==> src/rtl/alu_issue_ctrl_pkg.sv <==
// Shared definitions for the ALU issue/writeback controller: FSM states,
// default datapath widths and the opcodes understood by the 4-bit ALU.
package alu_issue_ctrl_pkg;

    localparam int DEF_DATA_W = 4;
    localparam int DEF_OP_W   = 3;
    localparam int DEF_REG_AW = 2;
    localparam int DEF_CNT_W  = 8;

    typedef enum logic [1:0] {
        IDLE = 2'd0,
        EXEC = 2'd1,
        WB   = 2'd2
    } state_t;

    localparam logic [DEF_OP_W-1:0] OP_ADD = 3'b000;
    localparam logic [DEF_OP_W-1:0] OP_SUB = 3'b001;
    localparam logic [DEF_OP_W-1:0] OP_AND = 3'b010;
    localparam logic [DEF_OP_W-1:0] OP_OR  = 3'b011;

endpackage

==> src/rtl/alu_issue_ctrl_regfile.sv <==
// Small register file: two combinational operand read ports, one debug read
// port, one synchronous write port, synchronously cleared by rst.
module alu_regfile
    import alu_issue_ctrl_pkg::*;
#(
    parameter int DATA_W = DEF_DATA_W,
    parameter int REG_AW = DEF_REG_AW
) (
    input  logic              clk,
    input  logic              rst,
    input  logic [REG_AW-1:0] rd_addr_1,
    output logic [DATA_W-1:0] rd_data_1,
    input  logic [REG_AW-1:0] rd_addr_2,
    output logic [DATA_W-1:0] rd_data_2,
    input  logic [REG_AW-1:0] dbg_addr,
    output logic [DATA_W-1:0] dbg_data,
    input  logic              wr_en,
    input  logic [REG_AW-1:0] wr_addr,
    input  logic [DATA_W-1:0] wr_data
);

    logic [DATA_W-1:0] mem [2**REG_AW];

    always_ff @(posedge clk) begin
        if (rst) begin
            for (int i = 0; i < 2**REG_AW; i++) begin
                mem[i] <= '0;
            end
        end else if (wr_en) begin
            mem[wr_addr] <= wr_data;
        end
    end

    assign rd_data_1 = mem[rd_addr_1];
    assign rd_data_2 = mem[rd_addr_2];
    assign dbg_data  = mem[dbg_addr];

endmodule

==> src/rtl/alu_issue_ctrl.sv <==
// Issue/writeback controller in front of a combinational ALU: registers the
// ALU inputs, captures its result a cycle later and hands it out on res_*.
module alu_issue_ctrl
    import alu_issue_ctrl_pkg::*;
#(
    parameter int DATA_W = DEF_DATA_W,
    parameter int OP_W   = DEF_OP_W,
    parameter int REG_AW = DEF_REG_AW,
    parameter int CNT_W  = DEF_CNT_W
) (
    input  logic              clk,
    input  logic              rst,
    input  logic              instr_valid,
    output logic              instr_ready,
    input  logic [OP_W-1:0]   instr_op,
    input  logic [REG_AW-1:0] instr_rd,
    input  logic [REG_AW-1:0] instr_rs1,
    input  logic [REG_AW-1:0] instr_rs2,
    input  logic              instr_imm_sel,
    input  logic [DATA_W-1:0] instr_imm,
    output logic [OP_W-1:0]   alu_opcode,
    output logic [DATA_W-1:0] alu_operand_1,
    output logic [DATA_W-1:0] alu_operand_2,
    input  logic [DATA_W-1:0] alu_result,
    output logic              res_valid,
    input  logic              res_ready,
    output logic [DATA_W-1:0] res_data,
    output logic [REG_AW-1:0] res_rd,
    output logic [CNT_W-1:0]  instr_count,
    input  logic [REG_AW-1:0] rf_dbg_addr,
    output logic [DATA_W-1:0] rf_dbg_data
);

    state_t            state;
    state_t            state_next;
    logic [REG_AW-1:0] rd_q;
    logic [DATA_W-1:0] rs1_data;
    logic [DATA_W-1:0] rs2_data;
    logic              accept;
    logic              retire;

    alu_regfile #(
        .DATA_W (DATA_W),
        .REG_AW (REG_AW)
    ) u_regfile (
        .clk       (clk),
        .rst       (rst),
        .rd_addr_1 (instr_rs1),
        .rd_data_1 (rs1_data),
        .rd_addr_2 (instr_rs2),
        .rd_data_2 (rs2_data),
        .dbg_addr  (rf_dbg_addr),
        .dbg_data  (rf_dbg_data),
        .wr_en     (state == EXEC),
        .wr_addr   (rd_q),
        .wr_data   (alu_result)
    );

    // Retiring in WB frees the slot, so a waiting instruction is taken in the same edge.
    always_comb begin
        state_next  = state;
        instr_ready = 1'b0;
        retire      = 1'b0;
        case (state)
            IDLE: begin
                instr_ready = 1'b1;
                if (instr_valid) begin
                    state_next = EXEC;
                end
            end
            EXEC: begin
                state_next = WB;
            end
            WB: begin
                if (res_ready) begin
                    retire      = 1'b1;
                    instr_ready = 1'b1;
                    state_next  = instr_valid ? EXEC : IDLE;
                end
            end
            default: begin
                state_next = IDLE;
            end
        endcase
        if (rst) begin
            instr_ready = 1'b0;
        end
    end

    assign accept    = instr_valid && instr_ready;
    assign res_valid = (state == WB);

    always_ff @(posedge clk) begin
        if (rst) begin
            state         <= IDLE;
            rd_q          <= '0;
            alu_opcode    <= '0;
            alu_operand_1 <= '0;
            alu_operand_2 <= '0;
            res_data      <= '0;
            res_rd        <= '0;
            instr_count   <= '0;
        end else begin
            state <= state_next;
            if (accept) begin
                alu_opcode    <= instr_op;
                alu_operand_1 <= rs1_data;
                alu_operand_2 <= instr_imm_sel ? instr_imm : rs2_data;
                rd_q          <= instr_rd;
            end
            if (state == EXEC) begin
                res_data <= alu_result;
                res_rd   <= rd_q;
            end
            if (retire) begin
                instr_count <= instr_count + 1'b1;
            end
        end
    end

endmodule

==> config.mk <==
export PLATFORM = asap7
export DESIGN_NAME = alu_issue_ctrl
export DESIGN_NICKNAME = d
export VERILOG_FILES = /design/src/rtl/alu_issue_ctrl_pkg.sv /design/src/rtl/alu_issue_ctrl_regfile.sv /design/src/rtl/alu_issue_ctrl.sv
export SDC_FILE = /design/constraint.sdc
export NUM_CORES = 1
export LEC_CHECK = 0
export ABC_AREA = 1
export BUFFER_PORTS_ARGS = -buffer_cell BUFx2_ASAP7_75t_R
export CORE_MARGIN = 2
export CORE_UTILIZATION = 60
export CORNER = TC
export CTS_BUF_LIST = BUFx8_ASAP7_75t_R
export DETAILED_ROUTE_END_ITERATION = 7
export PLACE_DENSITY = 0.85
export SYNTH_ARGS = -nofsm -noshare
export SYNTH_HDL_FRONTEND = slang
export SYNTH_SLANG_ARGS = --single-unit
==> constraint.sdc <==
# times in ps, capacitances in fF
create_clock -name clk -period 645 [get_ports clk]
set_clock_uncertainty 20 [all_clocks]
set_input_delay 64.5 -clock clk [delete_from_list [all_inputs] [get_ports clk]]
set_output_delay 64.5 -clock clk [all_outputs]
set_load 2 [all_outputs]
== After elaboration in Yosys (flattened, before gate mapping) ==
Memory sizes are Yosys's and may differ from the RTL's. A register that Yosys moved wholly into a read port is not among the register bits.
Index checks and enable logic that the tools add are counted.

* Bits in registers: 25
* Bits in writable memories: 16
* Output and inout port bits: 31
* Memories: 1

* $add $sub $neg: 1
* Equality and inequality tests: 4
* Muxes and demuxes: 17
* Reduce and logical (&&, ||, !) cells: 4

{| class="wikitable"
|+ Memory list
! memory !! depth !! width !! read ports !! clocked after Yosys merged registers in !! write ports !! RTL line !! RTL
|-
| u_regfile.mem || 4 || 4 || 3 || 1 || 4 || alu_issue_ctrl_regfile.sv:22 || <nowiki>logic [DATA_W-1:0] mem [2**REG_AW];</nowiki>
|}

{| class="wikitable"
|+ Operators with widths
! cell !! number
|-
| $mux 1 || 10
|-
| $add 8x1->8 const B || 1
|-
| $mux 4 || 2
|-
| $mux 2 || 3
|-
| $pmux 2 s3 || 1
|-
| $reduce_or 4->1 || 1
|-
| $eq 2x1->1 const B || 1
|-
| $eq 2x2->1 const B || 1
|-
| $logic_not 2->1 || 1
|-
| $ne 2x1->1 const B || 1
|-
| $ne 2x2->1 const B || 1
|-
| $pmux 1 s2 || 1
|-
| $reduce_and 2->1 || 1
|-
| $logic_and 1x1->1 || 1
|}

== Depth between registers and ports, before layout ==
Gate-level depths: netlist (run 1).

* Depth after elaboration: 6
* Mapped depth: 8
* Depth with buffers taken out: 7

== Cells and area by module ==
A second synthesis (run 1) with hierarchy kept.

* Cells, all modules: 294
* Area total of the unflattened synthesis: 36.800 um^2

{| class="wikitable"
|+ By module, submodules not included
! module !! times used !! cells an instance !! area an instance (um^2) !! sequential area each (um^2)
|-
| alu_issue_ctrl || 1 || 164 || 20.222 || 8.456
|-
| alu_regfile || 1 || 130 || 16.577 || 4.666
|}

== Worst setup path before layout (run 1) ==
Ideal clock, no wire load.

* Kind: input port to output port
* Start: in rf_dbg_addr[0]
* End: out rf_dbg_data[0]
* Arrival time: 180.7 ps
* Setup slack: 379.8 ps
* Stages on the path: 5
* Buffers on the path: 1
* Path through: BUFx2 > INVx1 > AO21x1 > AO21x1 > NAND2x1

* Cells in the longest elaborated chain, start to end: 1

{| class="wikitable"
|+ Ends and longest elaborated chain
! element !! RTL line !! RTL
|-
| start: declaration || alu_issue_ctrl.sv:30 || <nowiki>input logic [REG_AW-1:0] rf_dbg_addr,</nowiki>
|-
| $mem_v2 4x4 || n/a ||
|-
| end: declaration || alu_issue_ctrl.sv:31 || <nowiki>output logic [DATA_W-1:0] rf_dbg_data</nowiki>
|}

No other way between the ends.

==> impl_metrics.py, run 1 <==
metrics = {
    "synthesis": {
        "synth_comb_area_leader": "compound AO/OA/AOI/OAI gates",
        "synth_adder_area_share": 0,
        "yosysUniqueCellTypes": 27,
        "synth.avg_cell_area_um2": 0.119,
        "syn_area_um2": 35.5,
        "synth_xor_area_frac": 0.00452,
        "yosys_warnings": 1,
        "synth_compound_area_frac": 0.287,
        "syn_inst": 299,
        "seq_area_frac_synth": 0.370,
        "ys_ff_latch": 45,
        "synth_simple_gate_area_frac": 0.231,
        "ys.flop_type": "DFFHQNx1",
        "ys_async_sr_fraction": 0,
        "syn_nets": 323,
    },
    "place": {
        "hpwl_um": 571,
        "preCtsSetupSlack_ps": 299,
        "gp_congestion": 0.569,
        "portBuffers": 54,
    },
    "setup_path": {
        "cp-start-kind": "input pin",
        "worstPathCellList": "BUFx2, INVx1, NAND2x1, NOR2x1, AND3x1, AO21x1",
        "cpMaxStageDelayCell": "INVx1",
        "worst-path-buf-inv": 2,
        "r2r-start": "state[1]$_SDFFE_PP0P_",
        "path_delay_family": "simple AND/OR/NAND/NOR gates",
        "reg2reg_depth": 5,
        "arrival_ps": 324,
        "startpoint": "rst",
        "worstPathRequired_ps": 668,
        "timing.rr.end": "u_regfile.mem[1][2]$_SDFFCE_PN0P_",
        "max_stage_delay_ps": 72,
        "cp-end-kind": "flip-flop",
        "ff2ff_setup_slack_ps": 392,
        "crit_fanout": 17,
        "criticalPathCategory": "input pin to flip-flop",
    },
    "layout": {
        "seq_area_um2": 13.1,
        "drive_gt1_frac": 0.222,
        "final_nets": 375,
        "diodes": 0,
        "areaGrowthSynthToFinish_pct": 15.9,
        "utilization": 0.741,
        "multi_input_area_um2": 18.5,
        "n_fill_cell": 318,
        "layout_common_cells": "57 x INVx1, 54 x BUFx2, 45 x AO21x1, 45 x DFFHQNx1, 31 x NAND2x1",
        "layout_commonest_cell": "INVx1",
    },
    "drt": {
        "detailedRoute.firstPassIterationCount": 3,
        "vias_per_cell": 6.32,
        "drt_wl_total_um": 691,
        "drt_iter0_markers": 86,
        "wl_per_cell_um": 1.70,
        "routed-via-count": 2564,
        "drc": 0,
        "m2_length_um": 271,
        "ant_nets": 0,
        "wl_m4_um": 84,
        "m3_length_um": 313,
    },
    "grt": {
        "grt_pass1_wl_um": 1140,
        "grt-ovfl-total": 0,
        "grt_pass1_vias": 2463,
        "grtUsageTotal": 0.0623,
        "grt_max_degree": 19,
    },
    "cts": {
        "root_buffer": "BUFx8",
        "clock_path_buffers": 2,
        "clk_latency_ps": 48,
        "cts_sinks": 45,
        "cts_hold_buf": 0,
        "cts_buffers": 5,
        "postCtsSetupBuffers": 0,
        "cts_tree": "done",
        "path_clk_slew_ps": 17,
        "post_cts_resized": 0,
        "htreeDepth": 2,
    },
    "sta": {
        "relSlewSlack": 0.594,
        "finalSetupViolCount": 0,
        "fin_setup_tns_ps": 0,
        "setup_slack_ps": 345,
        "hold_viol_final": 0,
        "slew_viol_final": 0,
        "finalCriticalPeriod_ps": 300,
        "fmax_mhz": 3330,
        "rsz0062_at_grt": "false",
        "worst_slew_pin_slew_ps": 130,
        "final.period_utilization": 0.466,
    },
    "floorplan": {
        "ioPinCount": 55,
        "core_um2": 55.5,
        "rows": 27,
        "die_w_um": 11.7,
        "die_area_um2": 137,
        "die_h_um": 11.7,
        "start_util": 0.639,
    },
    "power": {
        "leakage_nw": 35.8,
        "power.density_nw_per_um2": 4410,
        "ir_drop_v": 0.00125,
        "power_w": 0.000181,
    },
    "min_path": {
        "hold_class": "input pin to flip-flop",
        "hold_path_depth": 3,
        "holdPathEnd": "alu_opcode[2]$_SDFFE_PP0P_",
        "hold_start": "instr_op[2]",
    },
    "run_status": {
        "status": "completed",
    },
    "run": {
        "drv_cap": 0,
    },
}
Yosys cell counts (all sizes together), types with 2 or more instances:
master | n | area [um2]
OR3 | 9 | 0.787
AOI21 | 13 | 1.52
OAI21 | 20 | 2.33
INV | 58 | 2.68
AND2 | 2 | 0.233
OA21 | 7 | 0.714
AO21 | 45 | 3.94
AOI22 | 4 | 0.583
NAND2 | 32 | 2.86
BUF | 9 | 1.15
NOR2 | 32 | 2.92
DFFHQN | 45 | 13.1
AND3 | 11 | 0.962
OA211 | 2 | 0.233
AO22 | 5 | 0.656
power breakdown:
| part | switching, W | total [W] | internal (W) |
|---|---|---|---|
| sequential | 0.00000277 | 0.0000899 | 0.0000871 |
| combinational | 0.0000165 | 0.0000283 | 0.0000117 |
| clock | 0.0000262 | 0.0000634 | 0.0000371 |
| total | 0.0000455 | 0.000181 | 0.000136 |
per-stage QoR:
stage / std cells / hold slack [ps] / area (um2)
detailed placement: 398 / 33.9 / 39.8
floorplan: 299 / 31.3 / 35.5
CTS: 406 / 17.3 / 41.1
global route: 406 / 16.9 / 41.1
finish: 406 / 17.6 / 41.1
global placement: 398 / 33.0 / 39.8
worst min-delay path, delay by kind of cell:
kind / cells / cell delay, ps
AO/OA/AOI/OAI: 2 / 20
buffers and inverters: 1 / 16
how the worst max path moves through the flow:
stage,end,slack (ps),cells past startpoint
global route,u_regfile.mem[3][1]$_DFFE_PP_,334,6
CTS,u_regfile.mem[3][3]$_DFFE_PP_,348,6
global placement,u_regfile.mem[3][0]$_DFFE_PP_,304,6
detailed placement,u_regfile.mem[3][3]$_DFFE_PP_,299,6
floorplan,rf_dbg_data[0],380,5
finish,u_regfile.mem[3][3]$_DFFE_PP_,345,6
cell families (layout without fill, tap and decap cells):
logic type	count (synthesis)	count (layout)
AO/OA/AOI/OAI	97	97
buffers and inverters	67	120
AND/OR/NAND/NOR	89	89
flip-flops	45	45
XOR/XNOR	1	1
cell type report:
| type | count | share of cell area |
|---|---|---|
| clock buffer | 7 | 0.0298 |
| clock inverter | 1 | 0.00142 |
| inverter | 58 | 0.0652 |
| multi-input combinational | 187 | 0.450 |
| sequential | 45 | 0.319 |
| tap | 54 | 0.0383 |
| timing repair buffer | 54 | 0.0957 |
layer usage:
layer,GRT usage,part of all wire
M4,0.0344,0.12
M7,0,0
M5,0.0198,0.032
M6,0,0
M2,0.135,0.39
M3,0.116,0.45
sequential cells by signal (all words and copies together) (netlist names), 3 cells and up:
signal / flops
u_regfile.mem: 16
instr_count: 8
alu_operand_1: 4
alu_operand_2: 4
res_data: 4
alu_opcode: 3
No activity file was read; power rests on OpenSTA's default activity.
==> run 2, diff against run 1 <==
- ABC_AREA: 1 -> 0
- CORE_UTILIZATION: 60 -> 57
- PLACE_DENSITY: 0.85 -> 0.81
- clock period: 645 -> 280 ps (I/O delays scaled with it)
==> impl_metrics.py, run 2 <==
metrics = {
    "cts": {
        "clock_path_buffers": 2,
        "htreeDepth": 2,
        "clk_latency_ps": 49,
        "root_buffer": "BUFx8",
        "cts_sinks": 45,
        "postCtsSetupBuffers": 0,
        "cts_buffers": 5,
        "cts_tree": "done",
        "path_clk_slew_ps": 17,
    },
    "min_path": {
        "hold_class": "input pin to flip-flop",
        "hold_path_depth": 3,
    },
    "layout": {
        "drive_gt1_frac": 0.413,
        "largest_reg_flops": 16,
        "areaGrowthSynthToFinish_pct": 20.5,
        "diodes": 0,
        "multi_input_area_um2": 17.2,
        "layout_commonest_cell": "BUFx2",
        "final_nets": 369,
        "largestRegisters": "u_regfile.mem: 16 flops, instr_count: 8 flops",
        "seq_area_um2": 13.1,
        "layout_common_cells": "71 x BUFx2, 46 x INVx1, 45 x DFFHQNx1",
        "n_fill_cell": 303,
        "finalInstanceArea_um2": 41.3,
        "top_register": "u_regfile.mem",
    },
    "sta": {
        "fin_setup_tns_ps": 0,
        "finalCriticalPeriod_ps": 272,
        "rsz0062_at_grt": "false",
        "relSlewSlack": 0.661,
        "hold_viol_final": 0,
        "fmax_mhz": 3670,
        "worst_slew_pin_slew_ps": 108,
        "finalSetupViolCount": 0,
        "slew_viol_final": 0,
        "final.period_utilization": 0.973,
    },
    "floorplan": {
        "rows": 28,
        "die_h_um": 11.8,
        "die_area_um2": 138,
        "start_util": 0.591,
        "core_um2": 58.0,
        "die_w_um": 11.8,
        "ioPinCount": 55,
    },
    "place": {
        "gp_congestion": 0.545,
        "placed_area_um2": 38.8,
        "hpwl_um": 533,
        "portBuffers": 54,
    },
    "drt": {
        "drc": 0,
        "wl_m4_um": 71,
        "detailedRoute.firstPassIterationCount": 2,
        "m3_length_um": 313,
        "wl_per_cell_um": 1.76,
        "ant_nets": 0,
        "drt_wl_total_um": 708,
        "routed-via-count": 2590,
        "m2_length_um": 278,
        "vias_per_cell": 6.44,
        "drt_iter0_markers": 95,
    },
    "grt": {
        "grt_pass1_vias": 2327,
        "grt_pass1_wl_um": 1130,
        "grt_max_degree": 17,
        "grtUsageTotal": 0.0631,
        "grt-ovfl-total": 0,
    },
    "power": {
        "leakage_nw": 37.9,
        "ir_drop_v": 0.00383,
        "power.density_nw_per_um2": 10200,
    },
    "run": {
        "drv_cap": 0,
    },
    "setup_path": {
        "arrival_ps": 224,
        "critical_path.endpoint": "res_valid",
        "criticalPathCategory": "flip-flop to output port",
        "timing.rr.end": "alu_operand_2[3]$_SDFFE_PP0P_",
        "cp-start-kind": "flip-flop",
        "r2r-start": "state[0]$_SDFFE_PP0P_",
        "worstPathCellList": "BUFx3, INVx1, BUFx3, AND2x2, BUFx2",
        "cp-end-kind": "output port",
        "crit_fanout": 8,
        "max_stage_delay_ps": 62,
        "ff2ff_setup_slack_ps": 21,
        "reg2reg_depth": 5,
        "crit_path_frequent_cell": "BUFx3",
        "worstPathRequired_ps": 232,
        "cpMaxStageDelayCell": "DFFHQNx1",
        "startpoint": "state[1]$_SDFFE_PP0P_",
    },
    "synthesis": {
        "synth.avg_cell_area_um2": 0.124,
        "ys_async_sr_fraction": 0,
        "syn_nets": 300,
        "yosys_warnings": 1,
        "syn_area_um2": 34.2,
        "seq_area_frac_synth": 0.383,
        "syn_inst": 276,
        "yosys.area.top_type_share": 0.383,
        "yosysUniqueCellTypes": 32,
        "synthTopCellsByCount": "46 x INVx1, 45 x DFFHQNx1, 35 x AO21x1",
        "synth.largest_area_cell": "DFFHQNx1",
        "ys.flop_type": "DFFHQNx1",
        "ys_top_cells_by_area": "DFFHQNx1 38%, OA211x2 9.5%, AO21x1 8.9%",
        "ys_ff_latch": 45,
        "synth_most_common_cell": "INVx1",
    },
    "run_status": {
        "status": "completed",
    },
}
-- run 2: routing by layer --
layer,vias to the layer above,share of wire,track usage
M7,-,0,0
M6,0,0,0
M5,0,0.062,0.0275
M4,35,0.10,0.0270
M3,162,0.44,0.118
M2,1322,0.39,0.138
M1,1071,-,-
-- run 2: how the worst min path moves through the flow --
stage,start,end,slack (ps)
3_3_place_gp,instr_op[1],alu_opcode[1]$_SDFFE_PP0P_,34
2_1_floorplan,instr_op[0],alu_opcode[0]$_SDFFE_PP0P_,16
3_5_place_dp,instr_op[1],alu_opcode[1]$_SDFFE_PP0P_,33
6_report,instr_imm[2],alu_operand_2[2]$_SDFFE_PP0P_,2
4_1_cts,instr_imm[2],alu_operand_2[2]$_SDFFE_PP0P_,1
5_1_grt,instr_imm[2],alu_operand_2[2]$_SDFFE_PP0P_,1
-- run 2: cell type report --
| type | instances | area share |
|---|---|---|
| inverters | 48 | 0.0527 |
| flip-flops and latches | 45 | 0.318 |
| clock buffers | 6 | 0.0254 |
| multi-input cells | 166 | 0.417 |
| well taps | 56 | 0.0396 |
| clock inverters | 2 | 0.00389 |
| repair buffers | 79 | 0.144 |
-- run 2: kinds of logic (layout without fill, tap and decap cells) --
kind of cell | count (synthesis) | in the layout | share of synthesized area
buffers and inverters | 65 | 135 | 0.115
AO/OA/AOI/OAI | 86 | 86 | 0.267
AND/OR/NAND/NOR | 78 | 78 | 0.226
XOR/XNOR | 2 | 2 | 0.00937
flip-flops | 45 | 45 | 0.383
-- run 2: critical path: cells and delay by family, from the launching register on --
kind	cells	cell delay, ps
buffers and inverters	4	91
DFF	1	62
and+or+nand+nor	1	22
-- run 2: repair_timing --
| action | in CTS | in global routing |
|---|---|---|
| endpoints found under the hold margin | 24 | 0 |
| hold buffers | 17 | 0 |
| resized for setup | 0 | 0 |
-- run 2: report_power, final --
part	leakage [nW]	switching, W	internal (W)
Combinational	26.3	0.0000358	0.0000348
Clock	1.61	0.0000651	0.0000760
Sequential	9.99	0.00000585	0.000202
-- run 2: through the flow --
stage                     hold WS, ps  setup WS, ps   util  instances  total power, W
after floorplan                  16.2          39.4      -        276        0.000264
after global placement           33.8          24.5  0.670        377        0.000281
after detailed placement         33.4          21.8  0.670        377        0.000282
after CTS                        1.01          8.15  0.712        402        0.000421
after global routing             1.20          2.44  0.712        402        0.000431
final                            1.81          7.59  0.712        402        0.000420
